--- config.mk ---
export PLATFORM = asap7
export DESIGN_NAME = uart_rx
export DESIGN_NICKNAME = d
export VERILOG_FILES = /design/src/rtl/uart_rx.sv
export SDC_FILE = /design/constraint.sdc
export NUM_CORES = 1
export LEC_CHECK = 0
export BUFFER_PORTS_ARGS = -buffer_cell BUFx2_ASAP7_75t_R
export CAP_MARGIN = 20
export CORE_MARGIN = 1
export CORE_UTILIZATION = 63
export CORNER = TC
export DETAILED_ROUTE_END_ITERATION = 16
export HOLD_SLACK_MARGIN = 12.0
export PLACE_DENSITY = 0.95
export SETUP_SLACK_MARGIN = 10.0
export SYNTH_ARGS = -nofsm -noshare
export SYNTH_HDL_FRONTEND = slang
export SYNTH_SLANG_ARGS = --single-unit
--- constraint.sdc ---
# times in ps, capacitances in fF
create_clock -name clk -period 490 [get_ports clk]
set_input_delay 73.5 -clock clk [delete_from_list [all_inputs] [get_ports clk]]
set_output_delay 73.5 -clock clk [all_outputs]
set_load 2 [all_outputs]
--- src/rtl/uart_rx.sv ---
// uart_rx: oversampling asynchronous serial receiver.
// Recovers 5-8 data bits (LSB first), an optional even/odd parity bit and
// one stop bit from i_rx_serial using an OVERSAMPLE x baud strobe, then
// offers the word on a valid/ready handshake.
//
// Ports
//   clk, rst         system clock, asynchronous active-high reset
//   rx_tick          one-clk strobe at OVERSAMPLE x baud
//   i_num_bit_data   data bits per frame: 00=5, 01=6, 10=7, 11=8
//   i_parity_en      parity bit present
//   i_parity_type    0 = even, 1 = odd
//   i_rx_serial      asynchronous serial line, idle high
//   i_rx_ready       consumer accepts the word
//   o_rx_data        received word, zero-extended above the configured width
//   o_rx_valid       word and error flags valid
//   o_parity_err     parity mismatch (qualified by o_rx_valid)
//   o_frame_err      stop bit sampled low (qualified by o_rx_valid)
//   o_overrun        one-clk pulse when a completed frame is dropped
//   o_rts_n          0 = peer may send, 1 = hold
module uart_rx #(
  parameter int OVERSAMPLE = 16
) (
  input  logic       clk,
  input  logic       rst,
  input  logic       rx_tick,
  input  logic [1:0] i_num_bit_data,
  input  logic       i_parity_en,
  input  logic       i_parity_type,
  input  logic       i_rx_serial,
  input  logic       i_rx_ready,
  output logic [7:0] o_rx_data,
  output logic       o_rx_valid,
  output logic       o_parity_err,
  output logic       o_frame_err,
  output logic       o_overrun,
  output logic       o_rts_n
);

  localparam int CNT_W = $clog2(OVERSAMPLE);
  localparam logic [CNT_W-1:0] HALF_M1 = CNT_W'(OVERSAMPLE / 2 - 1);
  localparam logic [CNT_W-1:0] FULL_M1 = CNT_W'(OVERSAMPLE - 1);

  localparam logic [2:0] S_IDLE   = 3'd0;
  localparam logic [2:0] S_START  = 3'd1;
  localparam logic [2:0] S_DATA   = 3'd2;
  localparam logic [2:0] S_PARITY = 3'd3;
  localparam logic [2:0] S_STOP   = 3'd4;

  logic             rx_sync_p0, rx_sync_p1, rx_prev_p2;
  logic [2:0]       state;
  logic [CNT_W-1:0] tick_cnt;
  logic [2:0]       bit_idx;
  logic [2:0]       last_idx;
  logic             par_en_q, par_odd_q;
  logic [7:0]       shift_q;
  logic             par_err_q;

  logic rx_bit, start_edge, mid_bit, stop_done, slot_free;

  // Stage p0/p1: two-flop synchronizer; p2: previous value for edge detect
  always_ff @(posedge clk or posedge rst) begin
    if (rst) begin
      rx_sync_p0 <= 1'b1;
      rx_sync_p1 <= 1'b1;
      rx_prev_p2 <= 1'b1;
    end else begin
      rx_sync_p0 <= i_rx_serial;
      rx_sync_p1 <= rx_sync_p0;
      rx_prev_p2 <= rx_sync_p1;
    end
  end

  assign rx_bit     = rx_sync_p1;
  assign start_edge = rx_prev_p2 & ~rx_sync_p1;
  // START samples half a bit in; every later state samples one full bit on.
  assign mid_bit    = rx_tick && (tick_cnt == ((state == S_START) ? HALF_M1 : FULL_M1));
  assign stop_done  = mid_bit && (state == S_STOP);
  assign slot_free  = !o_rx_valid || i_rx_ready;

  // Frame sequencing: state, tick counter, bit index, latched configuration
  always_ff @(posedge clk or posedge rst) begin
    if (rst) begin
      state     <= S_IDLE;
      tick_cnt  <= '0;
      bit_idx   <= '0;
      last_idx  <= '0;
      par_en_q  <= 1'b0;
      par_odd_q <= 1'b0;
    end else begin
      if (state != S_IDLE && rx_tick)
        tick_cnt <= mid_bit ? '0 : tick_cnt + 1'b1;
      case (state)
        S_IDLE: begin
          if (start_edge) begin
            tick_cnt  <= '0;
            bit_idx   <= '0;
            last_idx  <= 3'd4 + {1'b0, i_num_bit_data};
            par_en_q  <= i_parity_en;
            par_odd_q <= i_parity_type;
            state     <= S_START;
          end
        end
        S_START: begin
          if (mid_bit)
            state <= rx_bit ? S_IDLE : S_DATA;
        end
        S_DATA: begin
          if (mid_bit) begin
            bit_idx <= bit_idx + 3'd1;
            if (bit_idx == last_idx)
              state <= par_en_q ? S_PARITY : S_STOP;
          end
        end
        S_PARITY: begin
          if (mid_bit)
            state <= S_STOP;
        end
        S_STOP: begin
          if (mid_bit)
            state <= S_IDLE;
        end
        default: state <= S_IDLE;
      endcase
    end
  end

  // Data capture: bits land at their index so unused upper bits stay zero
  always_ff @(posedge clk) begin
    if (state == S_IDLE && start_edge) begin
      shift_q   <= '0;
      par_err_q <= 1'b0;
    end else if (mid_bit && state == S_DATA) begin
      shift_q[bit_idx] <= rx_bit;
    end else if (mid_bit && state == S_PARITY) begin
      par_err_q <= rx_bit ^ (^shift_q) ^ par_odd_q;
    end
  end

  // Output slot: load on stop sample when free, otherwise flag an overrun
  always_ff @(posedge clk or posedge rst) begin
    if (rst) begin
      o_rx_data    <= '0;
      o_rx_valid   <= 1'b0;
      o_parity_err <= 1'b0;
      o_frame_err  <= 1'b0;
      o_overrun    <= 1'b0;
      o_rts_n      <= 1'b1;
    end else begin
      o_overrun <= 1'b0;
      if (stop_done && slot_free) begin
        o_rx_data    <= shift_q;
        o_parity_err <= par_err_q;
        o_frame_err  <= ~rx_bit;
        o_rx_valid   <= 1'b1;
      end else begin
        if (o_rx_valid && i_rx_ready)
          o_rx_valid <= 1'b0;
        if (stop_done)
          o_overrun <= 1'b1;
      end
      o_rts_n <= o_rx_valid;
    end
  end

endmodule

==> summary.txt, run 1 <==
Logic synthesis
  – Asr flop ratio synth: roughly 78%
  – Library cells used by synthesis: 33
  – Syn Std Cell Area: approximately 30 µm²
  – YS warnings: 1
  – Register bit total from synthesis: 40
  – Post-synth top area cell: DFFASRHQNx1
  – Register area share after synthesis: 47.47%
  – Avg Inst Size Synth: ~0.15 µm²
  – Dominant cells by area after synthesis: DFFASRHQNx1, DFFHQNx1, NAND2x1, XNOR2x2, OA21x2
  – Synth top area share: 38.81%
  – Synth Instances: between 200 and 250
  – Top FF cell, synth: DFFASRHQNx1

Placement
  – Final Wtd Congestion: approximately 0.49
  – Dpl hpwl: 353.9 µm
  – IO Port Bufs: 21
  – DP Cell Count: around 300

Setup path
  – Reg2Reg Launch Point: state[1]$_DFFE_PP0P_
  – WP data required: about 530 ps
  – CP max FO: 10
  – Startpoint types: register
  – Reg2Reg Depth: 5
  – Crit path kind: register to register
  – Critical R2R Capture: shift_q[5]$_SDFFE_PP0P_
  – R2r setup slk: around 190 ps
  – Critical path endpoint category: register
  – CP arrival: approximately 350 ps

Detailed routing
  – DR vias/cell: 6.391
  – Drt drc: 0
  – Total wire length: around 460 µm
  – DR WL M4: about 47 µm
  – First-pass DRT Iterations: 2
  – M3 wire len: 244 µm
  – WL M2: 161 µm
  – Routed via count: between 1500 and 2000
  – WL/cell: 1.523 µm
  – Iteration-0 DRC count of the detailed router: 48
  – Post-route ant nets: 0

Timing
  – Fmax: about 3300 MHz
  – Slew Limit Fails: 0
  – Worst slew margin: between 30% and 40%
  – Worst Tran Pin Value: around 200 ps
  – Min cycle time layout: 303.4 ps
  – RSZ-0062 raised after global routing: no
  – Final Hold Fails: 0
  – # setup viols final: 0
  – Crit share post-route: roughly three fifths
  – TNS Setup: 0 ps
  – Layout Skew: about 5.5 ps

Global route
  – Vias in the first global route: roughly 1800
  – Overall routing resource usage: under 10%
  – Largest net degree at the start of global routing: 23
  – Global-route wire length before repair: around 780 µm
  – Overflow after GRT: 0

Layout
  – Layout Utilization: about three quarters
  – Fin cells: a little over 300
  – Fillers: 225
  – Area Overhead vs Synth: 14.39%
  – Share of layout cells above drive strength 1: 31.10%
  – Most frequent cells in the layout: DFFASRHQNx1, TIEHIx1, BUFx2
  – Fin nets: 262
  – Final antenna diode count: 0

Clock network
  – Clock Path Buffers: 2
  – CTS root buf: BUFx2
  – Post-CTS Resized: 0
  – H-tree lvl count: 2
  – Clock sinks: 40
  – CTS tree: built
  – CTS buffer count: 5
  – Clock-pin slew on the worst setup and hold paths: 37 ps
  – Clock latency on the worst-skew pair: roughly 55 ps

Floorplan
  – Row count: 25
  – I/O pins: 22
  – Core area: about 46 µm²
  – Die ar.: 79.80 µm²
  – Die X: between 8 and 9 µm
  – Chip height: 8.933 µm
  – Starting Density: between 60% and 70%

Run status
  – Outcome: completed

Power and ir drop
  – Design Power: approximately 300 µW
  – Peak VDD IR: between 0.0015 and 0.002 V
  – Leakage power: around 0.026 µW
  – PwrDens: 8483 mW/mm²

Worst hold path
  – Hold Path Class: primary input to register
  – HP Start: i_rx_serial
  – WHS Path Cells: 2
  – WHS Endpoint: rx_sync_p0$_DFF_PP1_

Run
  – Max Cap Viol: 0
[Yosys cell counts, types with 2 or more instances]
cell / instances
DFFASRHQNx1: 31
AND2x2: 4
BUFx3: 2
AO31x2: 2
INVx1: 26
AND3x1: 11
XNOR2x2: 12
NAND2x1: 26
AND4x1: 2
BUFx6f: 2
OA21x2: 17
OR3x1: 13
OR4x1: 5
DFFHQNx1: 9
OAI21x1: 8
XOR2x2: 2
BUFx2: 7
AO21x1: 3
OA211x2: 8
[power breakdown]
group	switching (µW)	internal (µW)	total (µW)
clock network	32.3	28.7	61.1
registers	26.8	102	129
logic	44.4	59.4	104
[cell families (layout without fill, tap and decap cells)]
group,after synthesis,after routing,share of synthesized area [%]
compound gates,45,45,17.81
xor+xnor,14,14,7.415
buf+inv,37,57,6.981
flops,40,40,47.47
other cells,1,31,0.1444
simple gates,67,67,20.17
[state kept, by name, summed over array words and instances, names as in the netlist]
register      cells
o_rx_data         8
shift_q           8
tick_cnt          4
bit_idx           3
last_idx          3
state             3
o_frame_err       1
o_overrun         1
o_parity_err      1
o_rts_n           1
o_rx_valid        1
par_en_q          1
par_err_q         1
par_odd_q         1
rx_bit            1
rx_prev_p2        1
rx_sync_p0        1
[metrics by stage]
| stage | area [µm²] | hold WS [ps] | setup slack [ps] |
|---|---|---|---|
| after floorplan | 31.59 | 46.63 | 212.9 |
| after global placement | 33.69 | 47.15 | 195.3 |
| after detailed placement | 33.69 | 50.40 | 193.2 |
| after CTS | 34.64 | 28.07 | 189.6 |
| final | 34.64 | 30.50 | 186.6 |
| after global routing | 34.64 | 26.00 | 181.6 |
[routing by layer]
metal | vias to the layer above | track usage (%) | part of all wire (%)
M7 | - | 0 | 0
M6 | 0 | 0 | 0
M5 | 0 | 1.868 | 1.7
M4 | 13 | 3.043 | 10
M3 | 97 | 16.52 | 53
M2 | 1084 | 15.91 | 35
M1 | 749 | - | -
[critical path, cell delays in order (launching register included)]
cell,delay (ps)
DFFASRHQNx1,96
OR2x2,36
OR4x1,65
OR4x1,51
NAND2x1,14
OA211x2,28
[what timing repair did]
action                    4_1_cts  5_1_grt
hold buffers                    1        0
hold endpoints to repair        1        0
setup buffers                   0        0
[final cells by class]
| class | count | area (µm²) | area share, % |
|---|---|---|---|
| sequential | 40 | 14.38 | 41.50 |
| inverter | 26 | 1.137 | 3.283 |
| tie | 31 | 1.356 | 3.914 |
| clock inverter | 1 | 0.1021 | 0.2946 |
| tap | 50 | 1.458 | 4.209 |
| multi-input combinational | 126 | 13.75 | 39.69 |
| clock buffer | 7 | 0.7727 | 2.231 |
| timing repair buffer | 23 | 1.691 | 4.882 |
[worst max-delay path by stage]
stage	to	start	slack, ps	depth (start not counted)
floorplan	shift_q[5]$_SDFFE_PP0P_	tick_cnt[1]$_DFF_PP0_	213	6
global placement	shift_q[3]$_SDFFE_PP0P_	rx_tick	195	6
detailed placement	shift_q[3]$_SDFFE_PP0P_	state[1]$_DFFE_PP0P_	193	5
CTS	shift_q[5]$_SDFFE_PP0P_	state[1]$_DFFE_PP0P_	190	5
global route	o_rx_data[6]$_DFFE_PP0P_	tick_cnt[1]$_DFF_PP0_	182	5
finish	shift_q[5]$_SDFFE_PP0P_	state[1]$_DFFE_PP0P_	187	5
Note: power is estimated with default switching activity, not from simulation.
==> run 2, diff against run 1 <==
--- a/config.mk
+++ b/config.mk
@@ -5,14 +5,15 @@
 export SDC_FILE = /design/constraint.sdc
 export NUM_CORES = 1
 export LEC_CHECK = 0
+export ABC_AREA = 1
 export BUFFER_PORTS_ARGS = -buffer_cell BUFx2_ASAP7_75t_R
 export CAP_MARGIN = 20
 export CORE_MARGIN = 1
-export CORE_UTILIZATION = 63
+export CORE_UTILIZATION = 54
 export CORNER = TC
 export DETAILED_ROUTE_END_ITERATION = 16
 export HOLD_SLACK_MARGIN = 12.0
-export PLACE_DENSITY = 0.95
+export PLACE_DENSITY = 0.88
 export SETUP_SLACK_MARGIN = 10.0
 export SYNTH_ARGS = -nofsm -noshare
 export SYNTH_HDL_FRONTEND = slang
==> constraint.sdc (replaced) <==
# times in ps, capacitances in fF
create_clock -name clk -period 240 [get_ports clk]
set_input_delay 36 -clock clk [delete_from_list [all_inputs] [get_ports clk]]
set_output_delay 36 -clock clk [all_outputs]
set_load 2 [all_outputs]
==> run 2 against run 1 <==
Compared with the run above: the flow now finishes with violations (negative setup slack); non-clock buffer count up 62; die area up 24%; critical endpoint is now o_rx_data[0]$_DFFE_PP0P_; first-iteration DRC count down 33%; sequential share of layout area down 9.7 points.
==> summary.txt, run 2 <==
Clock network
  – H-tree lvl count: 2
  – Clock sinks: 40
  – Clock latency on the worst-skew pair: between 50 and 60 ps
  – CTS root buf: BUFx2
  – Clock Path Buffers: 2
  – CTS buffer count: 5
  – CTS tree: built
  – Clock-pin slew on the worst setup and hold paths: 38 ps

Timing
  – # setup viols final: 30
  – Fmax: 3880 MHz
  – Final Worst Setup Slack: -17.75 ps
  – RSZ-0062 raised after global routing: yes
  – Crit share post-route: 107.4%
  – Slew Limit Fails: 0
  – Hold WS: 17.16 ps
  – Layout Skew: roughly 4.8 ps
  – Final Hold Fails: 0
  – Min cycle time layout: ~260 ps
  – Worst slew margin: between 60% and 70%
  – Worst Tran Pin Value: roughly 130 ps

Setup path
  – R2r setup slk: -18 ps
  – CP arrival: 293 ps
  – Crit path launch: state[0]$_DFFE_PP0P_
  – Startpoint types: register
  – Critical path endpoint category: register
  – Reg2Reg Depth: 9
  – CP max FO: 17
  – Crit path kind: register to register
  – WP data required: about 280 ps
  – Reg2Reg Launch Point: state[0]$_DFFE_PP0P_

Logic synthesis
  – Register area share after synthesis: 42.35%
  – Dominant cells by area after synthesis: DFFASRHQNx1, DFFHQNx1, OAI21x1, XOR2x2, AOI21x1
  – YS warnings: 1
  – Register bit total from synthesis: 40
  – Top FF cell, synth: DFFASRHQNx1
  – Post-synth top area cell: DFFASRHQNx1
  – Asr flop ratio synth: approximately 78%
  – Synth cell count leaders: INVx1, DFFASRHQNx1, OAI21x1
  – Count leader, synth: INVx1
  – Syn Std Cell Area: ~34 µm²
  – Library cells used by synthesis: 34
  – Synth Instances: 235
  – Avg Inst Size Synth: approximately 0.14 µm²
  – Synth top area share: 34.62%

Layout
  – Final antenna diode count: 0
  – Fillers: 291
  – Commonest non-fill, non-tap cell in the layout: BUFx2
  – Largest registers: o_rx_data: 8 flops, shift_q: 8 flops, tick_cnt: 4 flops
  – Fin nets: roughly 360
  – Most frequent cells in the layout: BUFx2, BUFx3, INVx1
  – Share of layout cells above drive strength 1: around 44%
  – Area Overhead vs Synth: 33.33%

Global route
  – Global-route wire length before repair: roughly 960 µm
  – Vias in the first global route: around 2200
  – Largest net degree at the start of global routing: 19
  – Overall routing resource usage: under 10%
  – Overflow after GRT: 0

Floorplan
  – Chip height: between 9 and 10 µm
  – Core area: approximately 62 µm²
  – Row count: 29
  – Die ar.: between 90 and 100 µm²
  – Die X: 9.928 µm
  – Starting Density: between 50% and 60%
  – I/O pins: 22

Detailed routing
  – Max layer used: M5
  – M3 wire len: about 310 µm
  – DR WL M4: approximately 52 µm
  – Drt drc: 0
  – First-pass DRT Iterations: 3
  – Routed via count: about 2300
  – Iteration-0 DRC count of the detailed router: 32
  – WL M2: between 150 and 200 µm
  – DR vias/cell: between 5 and 6
  – WL/cell: about 1.4 µm
  – Total wire length: around 570 µm
  – Post-route ant nets: 0

Power and ir drop
  – Clock network fraction of total power: roughly 14%
  – Design Power: about 730 µW
  – PwrDens: 16180 mW/mm²
  – Peak VDD IR: 0.007012 V
  – Leakage power: roughly 0.041 µW
  – Sequential power share: a little under a third
  – Combinational Power Share: about 56%
  – Net Switching: approximately 290 µW
  – Int Pwr: ~450 µW
  – Sw Share: between 30% and 40%

Run status
  – Failing checks: negative setup slack
  – Outcome: finished with violations

Placement
  – IO Port Bufs: 21
  – Dpl hpwl: 448.5 µm
  – Dpl ws: -27.73 ps
  – Final Wtd Congestion: 0.5202

Worst hold path
  – HP Start: i_rx_ready
  – WHS Path Cells: 4
  – Hold Path Class: primary input to register

Run
  – Max Cap Viol: 0
## run 2: cell count changes after synthesis, moves of 9 or more
cell     change
OAI21x1     +14
AOI21x1     +13
OA21x2      -12
NOR2x1      +11
XNOR2x2     -10
NAND2x1      -9
NAND3x1      +9
OR3x1        -9
XOR2x2       +9
## run 2: kinds of logic after synthesis
kind of cell,share of synthesized area [%]
buf+inv,9.880
flops,42.35
xor+xnor,6.143
other cells,0.1289
compound gates,18.60
simple gates,22.90
## run 2: worst paths after layout
path	endpoint
worst min register to register	rx_bit$_DFF_PP1_
worst min-delay path	o_overrun$_DFF_PP0_
worst max-delay path	o_rx_data[0]$_DFFE_PP0P_
min in group asynchronous	last_idx[0]$_DFFE_PP0P_
max in group asynchronous	o_rx_data[4]$_DFFE_PP0P_
worst max register to register	o_rx_data[0]$_DFFE_PP0P_
## run 2: per-stage QoR
stage / instances / TNS, ps / area [µm²] / util, %
global route: 405 / -548.0 / 45.26 / 73.31
CTS: 396 / -307.2 / 43.33 / 70.19
finish: 405 / -308.5 / 45.26 / 73.31
floorplan: 265 / -610.8 / 35.44 / -
global placement: 375 / -474.7 / 41.32 / 66.93
detailed placement: 375 / -596.4 / 41.32 / 66.93
## run 2: layout make-up
cell class,count,area (µm²),share of cell area [%]
clock buffer,7,0.5978,1.321
clock inverter,1,0.07290,0.1611
inverter,42,2.187,4.832
multi-input combinational,141,17.10,37.79
sequential,40,14.38,31.77
tap,58,1.691,3.737
tie,31,1.356,2.996
timing repair buffer,85,7.873,17.40
## run 2: worst max-delay path: stages (launching register included)
cell and delay, ps:
DFFASRHQNx1 65, BUFx6f 24, INVx5 10, NAND3x2 14, NOR2x1 14, OAI21x1 18
AOI211x1 16, BUFx10 37, BUFx6f 23, OAI21x1 11
## run 2: what timing repair did
item,4_1_cts,5_1_grt
setup buffers,4,5
gates resized for setup,4,25
pin swaps,5,10
hold endpoints to repair,14,4
endpoints found under the setup margin,34,35
hold buffers,9,4
## run 2: per-layer routing
| metal | up-vias | track usage [%] |
|---|---|---|
| M7 | - | 0 |
| M6 | 0 | 0 |
| M5 | 0 | 1.984 |
| M4 | 12 | 2.399 |
| M3 | 101 | 16.57 |
| M2 | 1238 | 15.54 |
| M1 | 925 | - |
## run 2: power groups by stage
stage	clock network [µW]	logic, µW	registers, µW
final	104	406	222
after CTS	104	356	219
after global placement	0	327	231
after global routing	110	423	224
after floorplan	0	271	233
after detailed placement	0	331	231
==> run 3, diff against run 2 <==
--- a/config.mk
+++ b/config.mk
@@ -9,12 +9,15 @@
 export BUFFER_PORTS_ARGS = -buffer_cell BUFx2_ASAP7_75t_R
 export CAP_MARGIN = 20
 export CORE_MARGIN = 1
-export CORE_UTILIZATION = 54
+export CORE_UTILIZATION = 55
 export CORNER = TC
+export CTS_BUF_LIST = BUFx2_ASAP7_75t_R
 export DETAILED_ROUTE_END_ITERATION = 16
 export HOLD_SLACK_MARGIN = 12.0
-export PLACE_DENSITY = 0.88
+export PLACE_DENSITY = 0.89
 export SETUP_SLACK_MARGIN = 10.0
+export SLEW_MARGIN = 5
 export SYNTH_ARGS = -nofsm -noshare
 export SYNTH_HDL_FRONTEND = slang
 export SYNTH_SLANG_ARGS = --single-unit
+export TNS_END_PERCENT = 20
==> run 3 against run 2 <==
Compared with the run above: the run still ends with negative setup slack unresolved; global-route usage about the same; routed wire length down 4.0%; final cell count fell by 3.5%; sequential cell count stayed put; via count shrank 1.3%; fmax is 4.3% lower.
==> summary.txt, run 3 (synthesis gave the netlist of run 2 again) <==
Run status
  – Outcome: finished with violations
  – Failing checks: negative setup slack

Layout
  – Multi-input logic area: around 17 µm²
  – Fin nets: about 340
  – Fillers: about 320
  – Most frequent cells in the layout: BUFx2, INVx1, BUFx3
  – FF/Latch Area: 14.38 µm²
  – Area Overhead vs Synth: 26.16%
  – Share of layout cells above drive strength 1: between 40% and 50%
  – Fin cells: between 300 and 400
  – Commonest non-fill, non-tap cell in the layout: BUFx2
  – Finished Cell Area: 42.82 µm²
  – Largest registers: o_rx_data: 8 flops, shift_q: 8 flops, tick_cnt: 4 flops
  – Final antenna diode count: 0

Timing
  – Layout Skew: ~6.7 ps
  – # setup viols final: 30
  – Fmax: 3712 MHz
  – Slew Limit Fails: 0
  – Worst Tran Pin Value: roughly 110 ps
  – Hold WS: between 15 and 20 ps
  – Crit share post-route: 112.2%
  – Final Worst Setup Slack: -29.40 ps
  – Min cycle time layout: between 200 and 300 ps
  – Final Hold Fails: 0
  – Worst slew margin: 67.12%
  – RSZ-0062 raised after global routing: yes

Setup path
  – Reg2Reg Depth: 9
  – Crit path kind: register to register
  – CP arrival: 306 ps
  – Crit path launch: state[2]$_DFFE_PP0P_
  – CP max FO: 20
  – R2r setup slk: -29 ps
  – Critical Path, Cell by Cell: BUFx6f -> INVx5 -> NOR2x2 -> AOI21x1 -> OAI21x1 -> AOI211x1 -> BUFx10 -> NAND2x1 -> OAI21x1
  – Critical R2R Capture: o_rx_data[0]$_DFFE_PP0P_
  – Crit path to: o_rx_data[0]$_DFFE_PP0P_
  – WP data required: 276 ps
  – Reg2Reg Launch Point: state[2]$_DFFE_PP0P_
  – CP max stage cell: DFFASRHQNx1
  – Startpoint types: register
  – Largest stage delay on the critical path: around 80 ps
  – Most frequent CP cell: OAI21x1
  – Critical path endpoint category: register

Detailed routing
  – Routed via count: around 2200
  – First-pass DRT Iterations: 2
  – Total wire length: 548 µm
  – Iteration-0 DRC count of the detailed router: 43
  – Drt drc: 0
  – DR vias/cell: roughly 5.7
  – Post-route ant nets: 0
  – WL/cell: roughly 1.4 µm

Clock network
  – Clock latency on the worst-skew pair: roughly 56 ps
  – Clock-pin slew on the worst setup and hold paths: approximately 36 ps
  – CTS tree: built
  – Clock sinks: 40
  – CTS root buf: BUFx2
  – Clock Path Buffers: 2
  – CTS buffer count: 5
  – H-tree lvl count: 2

Worst hold path
  – Hold Path Class: primary input to register
  – WHS Path Cells: 3

Floorplan
  – Row count: 28
  – Chip height: ~10 µm
  – Starting Density: 57.74%
  – Die X: ~9.9 µm
  – Core area: between 50 and 60 µm²
  – Die ar.: just under 100 µm²
  – I/O pins: 22

Placement
  – Dpl ws: -31.76 ps
  – IO Port Bufs: 21
  – Final Wtd Congestion: 0.5423
  – DP Cell Count: 367
  – Dpl hpwl: ~450 µm
  – Placed Area: about 41 µm²

Global route
  – Overall routing resource usage: under 10%
  – Overflow after GRT: 0
  – Largest net degree at the start of global routing: 21
  – Global-route wire length before repair: 953 µm
  – Vias in the first global route: ~2200

Power and ir drop
  – Peak VDD IR: about 0.0043 V
  – Design Power: roughly 670 µW
  – Leakage power: around 0.037 µW
  – PwrDens: 15620 mW/mm²

Run
  – Max Cap Viol: 0
[run 3: cell count changes in the layout (fill, tap and decap cells not counted), moves of 2 or more]
cell	previous run	this run
BUFx3	36	34
INVx3	4	2
INVx2	3	6
NOR2x2	8	5
NOR2x1	9	12
BUFx6f	14	4
INVx4	0	2
BUFx4f	2	0
[run 3: cell type report]
| type | instances | share of cell area [%] |
|---|---|---|
| multi-input combinational | 141 | 38.75 |
| tap | 56 | 3.813 |
| sequential | 40 | 33.57 |
| clock inverter | 3 | 0.5107 |
| tie | 31 | 3.166 |
| clock buffer | 5 | 0.8512 |
| timing repair buffer | 73 | 14.57 |
| inverter | 42 | 4.767 |
[run 3: critical path: cells and delay by family, from the launching register on]
family	cells	cell delay, ps
compound gates	4	59
buf+inv	3	75
flops	1	82
simple gates	2	30
[run 3: power breakdown]
group          total [µW]  leakage, µW  switching [µW]  internal [µW]
Clock                94.2     0.000571            68.0           26.1
Combinational         349       0.0290             178            172
Sequential            225      0.00720            24.3            201
[run 3: worst min-delay path by stage]
stage	slack, ps	end	start
5_1_grt	13	par_en_q$_DFFE_PP0P_	i_parity_en
2_1_floorplan	26	rx_sync_p0$_DFF_PP1_	i_rx_serial
3_5_place_dp	42	rx_sync_p0$_DFF_PP1_	i_rx_serial
3_3_place_gp	41	rx_sync_p0$_DFF_PP1_	i_rx_serial
6_report	17	par_en_q$_DFFE_PP0P_	i_parity_en
4_1_cts	13	last_idx[1]$_DFFE_PP0P_	i_num_bit_data[1]
[run 3: per-stage QoR]
| stage | utilization, % | setup TNS, ps |
|---|---|---|
| floorplan | - | -636.4 |
| global placement | 69.07 | -608.5 |
| detailed placement | 69.07 | -769.2 |
| CTS | 72.32 | -626.7 |
| global route | 72.84 | -901.5 |
| finish | 72.84 | -584.0 |
[run 3: metal layers]
layer / GRT usage (%) / wire length [µm] / part of all wire, %
M6: 0 / 0 / 0
M7: 0 / 0 / 0
M2: 15.77 / 200 / 36
M4: 1.956 / 33 / 6.0
M5: 2.775 / 18 / 3.3
M3: 16.03 / 295 / 54
[run 3: what timing repair did]
action                                  CTS  global route
pin swaps                                12             8
resized for setup                         5             0
setup buffers                             2             1
endpoints found under the setup margin   36            36
endpoints found under the hold margin    14             3
hold buffers                             10             3
